<file path="src/rtl/golden_dispatch_pkg.sv">
// Shared types and helpers for the golden_dispatch order sequencer.
package golden_dispatch_pkg;

   typedef enum logic [2:0] {
      ST_IDLE    = 3'd0,
      ST_CUSTOMS = 3'd1,
      ST_TRANSIT = 3'd2,
      ST_LOAD    = 3'd3,
      ST_AWAIT   = 3'd4,
      ST_DONE    = 3'd5,
      ST_FAIL    = 3'd6
   } state_t;

   localparam int DEFAULT_ID_W = 8;

   // Timer width: the timer is loaded with (latency - 1), so clog2 of the
   // largest latency is enough; never narrower than one bit.
   function automatic int cnt_width(input int a, input int b, input int c);
      int m;
      m = a;
      if (b > m) m = b;
      if (c > m) m = c;
      if ($clog2(m) < 1) return 1;
      return $clog2(m);
   endfunction

endpackage

</file>
<file path="src/rtl/golden_stage_timer.sv">
// Loadable down-counter; expired is high while the count sits at zero.
// Shared by the customs/transit delays and the confirmation timeout.
module golden_stage_timer #(
   parameter int W = 4
)(
   input  logic         clk,
   input  logic         rst_n,
   input  logic         load,
   input  logic [W-1:0] load_val,
   output logic         expired
);

   logic [W-1:0] count;

   // Count down to zero and hold there until reloaded.
   always_ff @(posedge clk or negedge rst_n) begin
      if (!rst_n) begin
         count <= '0;
      end else if (load) begin
         count <= load_val;
      end else if (count != '0) begin
         count <= count - 1'b1;
      end
   end

   assign expired = (count == '0);

endmodule

</file>
<file path="src/rtl/golden_dispatch.sv">
// Order sequencer driving the customs/transit/truck stage flags toward the
// delivery checker and reporting per-order completion or timeout.
// Optional feature macro: GOLDEN_DISPATCH_RETRY_EN (timeout reloads the truck
// up to MAX_RETRY times before failing).
//
// state   | meaning
// --------+-----------------------------------------------------------
// IDLE    | ready for an order, retry count cleared
// CUSTOMS | waiting CUSTOMS_LAT cycles, then customs_cleared rises
// TRANSIT | waiting TRANSIT_LAT cycles, then transit_ready rises
// LOAD    | one cycle, then arrived_on_truck rises
// AWAIT   | sampling delivery_confirmed, timeout timer running
// DONE    | one-cycle done pulse with done_ok=1
// FAIL    | one-cycle done pulse with done_ok=0
module golden_dispatch
   import golden_dispatch_pkg::*;
#(
   parameter int ID_W        = DEFAULT_ID_W,
   parameter int CUSTOMS_LAT = 4,
   parameter int TRANSIT_LAT = 3,
   parameter int TIMEOUT     = 16
`ifdef GOLDEN_DISPATCH_RETRY_EN
   ,parameter int MAX_RETRY  = 2
`endif
)(
   input  logic            clk,
   input  logic            rst_n,
   input  logic            order_valid,
   output logic            order_ready,
   input  logic [ID_W-1:0] order_id,
   output logic            customs_cleared,
   output logic            transit_ready,
   output logic            arrived_on_truck,
   input  logic            delivery_confirmed,
   output logic            done_valid,
   output logic            done_ok,
   output logic [ID_W-1:0] done_id,
   output logic            busy
);

   localparam int CNT_W = cnt_width(CUSTOMS_LAT, TRANSIT_LAT, TIMEOUT);

   state_t          state_q, state_d;
   logic            cc_q, cc_d;
   logic            tr_q, tr_d;
   logic            at_q, at_d;
   logic [ID_W-1:0] id_q, id_d;
   logic [ID_W-1:0] done_id_q, done_id_d;
   logic            tmr_load;
   logic [CNT_W-1:0] tmr_val;
   logic            tmr_expired;

`ifdef GOLDEN_DISPATCH_RETRY_EN
   localparam int RETRY_W = ($clog2(MAX_RETRY + 1) < 1) ? 1 : $clog2(MAX_RETRY + 1);
   logic [RETRY_W-1:0] retry_q, retry_d;

   // Retry counter register.
   always_ff @(posedge clk or negedge rst_n) begin
      if (!rst_n) retry_q <= '0;
      else        retry_q <= retry_d;
   end
`endif

   golden_stage_timer #(.W(CNT_W)) u_timer (
      .clk      (clk),
      .rst_n    (rst_n),
      .load     (tmr_load),
      .load_val (tmr_val),
      .expired  (tmr_expired)
   );

   // State, stage flags and order id registers.
   always_ff @(posedge clk or negedge rst_n) begin
      if (!rst_n) begin
         state_q   <= ST_IDLE;
         cc_q      <= 1'b0;
         tr_q      <= 1'b0;
         at_q      <= 1'b0;
         id_q      <= '0;
         done_id_q <= '0;
      end else begin
         state_q   <= state_d;
         cc_q      <= cc_d;
         tr_q      <= tr_d;
         at_q      <= at_d;
         id_q      <= id_d;
         done_id_q <= done_id_d;
      end
   end

   // Next-state, timer control and flag updates.
   always_comb begin
      state_d   = state_q;
      cc_d      = cc_q;
      tr_d      = tr_q;
      at_d      = at_q;
      id_d      = id_q;
      done_id_d = done_id_q;
      tmr_load  = 1'b0;
      tmr_val   = '0;
`ifdef GOLDEN_DISPATCH_RETRY_EN
      retry_d   = retry_q;
`endif
      unique case (state_q)
         ST_IDLE: begin
`ifdef GOLDEN_DISPATCH_RETRY_EN
            retry_d = '0;
`endif
            if (order_valid) begin
               id_d     = order_id;
               tmr_load = 1'b1;
               tmr_val  = CNT_W'(CUSTOMS_LAT - 1);
               state_d  = ST_CUSTOMS;
            end
         end
         ST_CUSTOMS: begin
            if (tmr_expired) begin
               cc_d     = 1'b1;
               tmr_load = 1'b1;
               tmr_val  = CNT_W'(TRANSIT_LAT - 1);
               state_d  = ST_TRANSIT;
            end
         end
         ST_TRANSIT: begin
            if (tmr_expired) begin
               tr_d    = 1'b1;
               state_d = ST_LOAD;
            end
         end
         ST_LOAD: begin
            at_d     = 1'b1;
            tmr_load = 1'b1;
            tmr_val  = CNT_W'(TIMEOUT - 1);
            state_d  = ST_AWAIT;
         end
         ST_AWAIT: begin
            // Confirmation takes priority over a timeout on the same edge.
            if (delivery_confirmed) begin
               cc_d      = 1'b0;
               tr_d      = 1'b0;
               at_d      = 1'b0;
               done_id_d = id_q;
               state_d   = ST_DONE;
            end else if (tmr_expired) begin
`ifdef GOLDEN_DISPATCH_RETRY_EN
               if (retry_q < RETRY_W'(MAX_RETRY)) begin
                  retry_d = retry_q + 1'b1;
                  at_d    = 1'b0;
                  state_d = ST_LOAD;
               end else begin
                  cc_d      = 1'b0;
                  tr_d      = 1'b0;
                  at_d      = 1'b0;
                  done_id_d = id_q;
                  state_d   = ST_FAIL;
               end
`else
               cc_d      = 1'b0;
               tr_d      = 1'b0;
               at_d      = 1'b0;
               done_id_d = id_q;
               state_d   = ST_FAIL;
`endif
            end
         end
         ST_DONE: state_d = ST_IDLE;
         ST_FAIL: state_d = ST_IDLE;
         default: state_d = ST_IDLE;
      endcase
   end

   assign order_ready      = (state_q == ST_IDLE);
   assign busy             = (state_q != ST_IDLE);
   assign customs_cleared  = cc_q;
   assign transit_ready    = tr_q;
   assign arrived_on_truck = at_q;
   assign done_valid       = (state_q == ST_DONE) || (state_q == ST_FAIL);
   assign done_ok          = (state_q == ST_DONE);
   assign done_id          = done_id_q;

endmodule
</file>
<file path="config.mk">
export PLATFORM = ihp-sg13g2
export DESIGN_NAME = golden_dispatch
export DESIGN_NICKNAME = d
export VERILOG_FILES = /design/src/rtl/golden_dispatch_pkg.sv /design/src/rtl/golden_stage_timer.sv /design/src/rtl/golden_dispatch.sv
export SDC_FILE = /design/constraint.sdc
export NUM_CORES = 1
export LEC_CHECK = 0
export ABC_AREA = 1
export BUFFER_PORTS_ARGS = -buffer_cell sg13g2_buf_2
export CORE_UTILIZATION = 53
export DETAILED_ROUTE_END_ITERATION = 8
export PLACE_DENSITY = 0.9
export SETUP_SLACK_MARGIN = 0.1
export SLEW_MARGIN = 20
export SYNTH_ARGS = -nofsm -noshare
export SYNTH_HDL_FRONTEND = slang
export SYNTH_SLANG_ARGS = --single-unit
</file>
<file path="constraint.sdc">
create_clock -name clk -period 1.1 [get_ports clk]
set_input_delay 0.055 -clock clk [delete_from_list [all_inputs] [get_ports clk]]
set_output_delay 0.055 -clock clk [all_outputs]
set_load 0.01 [all_outputs]
</file>
==> flow_summary_export.csv, run 1 <==
group,metric,value,unit
route,wire_per_inst,21.5,um
global_routing,grt_overflow,0,
route,metal3WireLength,1420,um
logic_synthesis,syn_area,0.00210,mm^2
power,seqPwrFrac,60.7,%
floorplan,core_area,0.00377,mm^2
global_routing,grt_first_pass_wirelength,5800,um
floorplan,dieHeight,97.9,um
finish,n_fill_cell,179,
critical_path,reg2reg_to,"u_timer.count[2]$_DFFE_PN0P_",
power,swShare,27.0,%
sta,rsz0062_at_grt,"true",
logic_synthesis,synth_nets,139,
sta,finalSetupTns,0,ns
status,status,"finished clean",
logic_synthesis,avgSynthCellArea,16.5,um^2
route,dr_wl_metal4,59,um
global_routing,grt_pass1_vias,988,
sta,period_share,86.3,%
global_routing,antenna_found_initial,0,
floorplan,dieWidth,97.9,um
finish,multiInputGateArea,695,um^2
sta,max_freq,1.05,GHz
finish,syn2layout_area_growth,21.3,%
finish,mostFrequentLayoutCells,"buf_2, dfrbpq_1, inv_1, nor2_1, a21oi_1",
job,cap_violations,0,
route,post-route-drc-count,0,
power,power.switching,0.000844,W
finish,final_area,0.00255,mm^2
critical_path,rr_worst_depth,8,
placed_design,place.gp.congestion,0.460,
critical_path,cp-end-kind,"register",
route,wl_metal2,2260,um
sta,final-setup-viol-count,0,
worst_hold_path,hp-class,"in -> reg",
floorplan,nWellTaps,0,
clock_network,cts_hold_buffers,0,
logic_synthesis,syn_inst,127,
floorplan,die_area,0.00959,mm^2
critical_path,start_kind,"register",
clock_network,cts_max_level,2,
power,ir_drop,12.4,mV
route,wl,3750,um
worst_hold_path,hold_depth,3,
route,vias_per_cell,5.68,
power,clock_power_share,8.9,%
clock_network,clockBufferDepth,2,
placed_design,placed_area,0.00236,mm^2
clock_network,clkSinkCount,26,
finish,seqCellArea,0.00128,mm^2
global_routing,grt_max_degree,9,
sta,hold_viol,0,
clock_network,cts-buffers-inserted,5,
logic_synthesis,synth_seq_cells,26,
sta,finalCriticalPeriod,0.950,ns
logic_synthesis,ys_types,21,
placed_design,io_buffers,26,
route,first_pass_iters,4,
global_routing,gr-usage-all-layers,5.54,%
critical_path,critPathRequiredTime,1.18,ns
sta,worst_slew_pin_slew,0.233,ns
clock_network,clk_latency,0.19,ns
power,cellLeakagePower,93.6,nW
critical_path,r2r-start,"state_q[1]$_DFFE_PN0P_",
logic_synthesis,yosysWarnings,1,
route,ant_nets,0,
finish,fin_nets,186,
floorplan,start_util,55.6,%
worst_hold_path,min_delay_worst_endpoint,"id_q[7]$_DFFE_PN0P_",
route,drt_iter0_markers,106,
sta,slew_headroom,90.7,%
placed_design,place_hpwl,2790,um
finish,drive_gt1_share,29.3,%
critical_path,worst_ep_arrival_time,1.03,ns
clock_network,clk_pin_slew,0.08,ns
sta,drv_slew,0,
route,dr_total_vias,989,
finish,layout_commonest_cell,"buf_2",
logic_synthesis,ys_seq_area_share,60.7,%
power,p_per_area,1230,mW/mm^2
critical_path,reg2reg_slack,0.15,ns
clock_network,cts_root_buf,"buf_2",
power,p_int,0.00229,W
worst_hold_path,hp-start,"order_id[7]",
finish,diodes,0,
sta,clock_skew,0.00711,ns
sta,fanout_violations,0,
clock_network,cts_tree,"done",
floorplan,ios,27,
power,comb_power_share,30.4,%
floorplan,row_count,16,
critical_path,critPathKind,"reg -> reg",
critical_path,critPathMaxFanout,7,
## logic make-up (layout without fill, tap and decap cells)
logic type | after synthesis | in the layout | share of synthesized area (%)
compound gates | 24 | 24 | 10.6
xor+xnor | 2 | 2 | 1.38
buf+inv | 23 | 70 | 7.61
simple gates | 52 | 52 | 19.7
flops | 26 | 26 | 60.7
## what timing repair did
| item | 4_1_cts | 5_1_grt |
|---|---|---|
| resized for setup | 2 | 15 |
| setup endpoints to repair | 8 | 24 |
| setup buffers | 3 | 4 |
| pin swaps | 1 | 2 |
## worst max-delay path by stage
stage	from	endpoint	slack (ns)	cells after the start
2_1_floorplan	u_timer.count[0]$_DFFE_PN0P_	done_id[0]$_DFFE_PN0P_	0.20	6
3_3_place_gp	state_q[1]$_DFFE_PN0P_	id_q[0]$_DFFE_PN0P_	0.15	6
3_5_place_dp	state_q[1]$_DFFE_PN0P_	id_q[3]$_DFFE_PN0P_	0.1	6
4_1_cts	state_q[0]$_DFFE_PN0P_	state_q[0]$_DFFE_PN0P_	0.11	8
5_1_grt	state_q[1]$_DFFE_PN0P_	u_timer.count[2]$_DFFE_PN0P_	0.07	8
6_report	state_q[1]$_DFFE_PN0P_	u_timer.count[2]$_DFFE_PN0P_	0.15	8
## per-stage QoR
stage	setup slack, ns	total power [W]	hold slack [ns]	util [%]	cells
after floorplan	0.203	0.00244	0.152	-	127
after global placement	0.148	0.00272	0.230	62.6	160
after detailed placement	0.0992	0.00277	0.238	62.6	160
after CTS	0.113	0.00306	0.0312	65.2	170
after global routing	0.0684	0.00333	0.0166	67.5	174
final	0.150	0.00313	0.0335	67.5	174
## power groups by stage
stage / Sequential [W] / Combinational [W] / Clock (W)
floorplan: 0.00192 / 0.000518 / 0
global placement: 0.00190 / 0.000814 / 0
detailed placement: 0.00191 / 0.000861 / 0
CTS: 0.00189 / 0.000890 / 0.000287
global route: 0.00193 / 0.00108 / 0.000323
finish: 0.00190 / 0.000953 / 0.000278
## layer usage
| metal | track usage, % | vias up | share of wire [%] |
|---|---|---|---|
| Metal2 | 15.3 | 452 | 60 |
| Metal5 | 0 | - | 0 |
| Metal1 | - | 519 | - |
| Metal3 | 7.81 | 18 | 38 |
| Metal4 | 0 | 0 | 1.6 |
## flip-flops by register name, summed over array words and instances, names as in the netlist
register and flops:
u_timer.count 4, done_id 8, state_q 3, id_q 8, arrived_on_truck 1, customs_cleared 1
transit_ready 1
## Yosys cell counts
| cell | count | area (um^2) |
|---|---|---|
| a21oi_2 | 1 | 14.5 |
| and2_1 | 1 | 9.07 |
| nand2b_1 | 3 | 27.2 |
| buf_8 | 1 | 23.6 |
| inv_1 | 18 | 98.0 |
| nand2_1 | 14 | 102 |
| xor2_1 | 1 | 14.5 |
| dfrbpq_1 | 26 | 1270 |
| inv_2 | 1 | 7.26 |
| nor2_2 | 1 | 10.9 |
| buf_4 | 1 | 14.5 |
| buf_1 | 1 | 7.26 |
| nand3_1 | 5 | 45.4 |
| a21oi_1 | 19 | 172 |
| nor3_1 | 5 | 45.4 |
| buf_2 | 1 | 9.07 |
| nor2b_1 | 1 | 9.07 |
| nor2_1 | 21 | 152 |
| nand3b_1 | 1 | 12.7 |
| xnor2_1 | 1 | 14.5 |
| o21ai_1 | 4 | 36.3 |
## worst max-delay path, cell delays in order, from the launching register on
cell	delay (ns)
dfrbpq_2	0.21
buf_4	0.11
nor2_1	0.05
nand3_1	0.05
buf_4	0.10
nand2_1	0.11
nor2_2	0.09
nand2_1	0.06
a21oi_1	0.06
## area by class of cell
type                            count  share of cell area, %
Timing Repair Buffer               44                   16.0
Clock inverter                      2                  0.428
Inverter                           19                   4.21
Clock buffer                        5                   1.78
Multi-Input combinational cell     78                   27.3
Sequential cell                    26                   50.3
No activity file was read; power rests on OpenSTA's default activity.
==> inputs of run 2 (changes only) <==
CELL_PAD_IN_SITES_DETAIL_PLACEMENT = 1   (was not set)
CELL_PAD_IN_SITES_GLOBAL_PLACEMENT = 1   (was not set)
CORE_UTILIZATION = 42   (was 53)
==> flow_summary_export.csv, run 2 (synthesis gave the netlist of run 1 again) <==
group,metric,value,unit
sta,rsz0062_at_grt,"true",
finish,final_area,0.00264,mm^2
status,status,"finished clean",
power,ir_drop,6.10,mV
sta,finalSetupTns,0,ns
placed_design,place_hpwl,3270,um
clock_network,clk_pin_slew,0.05,ns
global_routing,grt_overflow,0,
sta,hold_viol,0,
route,wire_per_inst,24.6,um
worst_hold_path,hold_depth,3,
finish,syn2layout_area_growth,25.6,%
route,vias_per_cell,5.69,
critical_path,r2r-start,"u_timer.count[1]$_DFFE_PN0P_",
sta,period_share,89.0,%
critical_path,reg2reg_slack,0.12,ns
route,ant_nets,0,
global_routing,grt_pass1_vias,990,
route,drt_iter0_markers,39,
floorplan,dieWidth,106,um
floorplan,dieHeight,106,um
sta,max_freq,1.02,GHz
power,p_per_area,1270,mW/mm^2
floorplan,ios,27,
finish,fin_nets,193,
placed_design,io_buffers,26,
clock_network,clockBufferDepth,2,
clock_network,cts_tree,"done",
route,wl_metal2,2760,um
clock_network,cts-buffers-inserted,5,
critical_path,worst_ep_arrival_time,1.05,ns
floorplan,start_util,44.0,%
finish,seqCellArea,0.00128,mm^2
route,dr_total_vias,1029,
finish,multiInputGateArea,717,um^2
floorplan,die_area,0.0112,mm^2
global_routing,grt_max_degree,9,
sta,clock_skew,0.00515,ns
global_routing,grt_first_pass_wirelength,6540,um
route,post-route-drc-count,0,
route,routed.top_layer,"Metal4",
critical_path,critPathMaxFanout,2,
sta,worst_slew_pin_slew,0.230,ns
job,cap_violations,0,
finish,n_fill_cell,354,
worst_hold_path,min_delay_worst_endpoint,"id_q[7]$_DFFE_PN0P_",
worst_hold_path,hp-start,"order_id[7]",
power,cellLeakagePower,122,nW
sta,final-setup-viol-count,0,
critical_path,reg2reg_to,"u_timer.count[2]$_DFFE_PN0P_",
finish,layout_commonest_cell,"buf_2",
clock_network,clk_latency,0.19,ns
critical_path,critPathKind,"reg -> reg",
global_routing,gr-usage-all-layers,5.53,%
placed_design,placed_area,0.00238,mm^2
floorplan,nWellTaps,0,
clock_network,cts_hold_buffers,0,
finish,diodes,0,
critical_path,cp-end-kind,"register",
sta,finalCriticalPeriod,0.979,ns
critical_path,start_kind,"register",
route,wl,4440,um
route,metal3WireLength,1660,um
critical_path,critPathRequiredTime,1.17,ns
route,dr_wl_metal4,24,um
route,first_pass_iters,4,
sta,fanout_violations,0,
sta,drv_slew,0,
floorplan,row_count,18,
worst_hold_path,hp-class,"in -> reg",
finish,drive_gt1_share,31.5,%
finish,mostFrequentLayoutCells,"buf_2, dfrbpq_1, inv_1, buf_1, a21oi_1",
critical_path,rr_worst_depth,9,
placed_design,place.gp.congestion,0.474,
floorplan,core_area,0.00477,mm^2
clock_network,cts_max_level,2,
clock_network,clkSinkCount,26,
clock_network,cts_root_buf,"buf_4",
global_routing,antenna_found_initial,0,
sta,slew_headroom,90.8,%
## run 2: changes by cell type in the layout (fill, tap and decap cells not counted), moves of 2 or more
| cell | change |
|---|---|
| buf_1 | +8 |
| nor2_1 | -3 |
| nor2_2 | +3 |
| a21oi_1 | -2 |
| a21oi_2 | +2 |
| buf_2 | -2 |
## run 2: where the power goes
group / internal [W] / switching [W]
Sequential: 0.00179 / 0.000150
Clock: 0.000174 / 0.000198
Combinational: 0.000441 / 0.000582
## run 2: stage by stage
step / worst slack [ns] / total power, W / cells / hold slack (ns) / utilization (%)
6_report: 0.121 / 0.00334 / 181 / 0.0335 / 55.3
5_1_grt: 0.0590 / 0.00353 / 181 / 0.0267 / 55.3
4_1_cts: 0.0818 / 0.00318 / 169 / 0.0304 / 51.9
3_5_place_dp: 0.0879 / 0.00280 / 162 / 0.236 / 49.8
3_3_place_gp: 0.175 / 0.00274 / 162 / 0.232 / 49.8
2_1_floorplan: 0.203 / 0.00244 / 127 / 0.152 / -
## run 2: final cells by class
cell class                      count  area share [%]
Sequential cell                    26            48.7
Timing Repair Buffer               51            16.8
Clock buffer                        5            2.75
Clock inverter                      2           0.413
Inverter                           19            4.20
Multi-Input combinational cell     78            27.2
## run 2: metal layers
layer | global-route usage, % | vias up
Metal1 | - | 531
Metal2 | 16.1 | 488
Metal3 | 7.19 | 10
Metal4 | 0 | 0
Metal5 | 0 | -
## run 2: what timing repair did
item | 4_1_cts | 5_1_grt
setup endpoints to repair | 2 | 24
setup buffers | 0 | 12
pin swaps | 0 | 4
hold endpoints to repair | 0 | 0
resized for setup | 1 | 23
## run 2: worst max path at each step
stage | startpoint | to | slack, ns
floorplan | u_timer.count[0]$_DFFE_PN0P_ | done_id[0]$_DFFE_PN0P_ | 0.20
global placement | u_timer.count[0]$_DFFE_PN0P_ | transit_ready$_DFFE_PN0P_ | 0.17
detailed placement | state_q[1]$_DFFE_PN0P_ | done_id[5]$_DFFE_PN0P_ | 0.09
CTS | state_q[0]$_DFFE_PN0P_ | u_timer.count[2]$_DFFE_PN0P_ | 0.08
global route | state_q[2]$_DFFE_PN0P_ | state_q[0]$_DFFE_PN0P_ | 0.06
finish | u_timer.count[1]$_DFFE_PN0P_ | u_timer.count[2]$_DFFE_PN0P_ | 0.12
## run 2: worst max-delay path, cell delays in order, from the launching register on
cell,delay (ns)
dfrbpq_2,0.20
nor2_2,0.07
buf_1,0.07
buf_1,0.06
buf_1,0.06
buf_1,0.06
buf_1,0.09
xnor2_1,0.10
nand2_1,0.07
a21oi_1,0.08
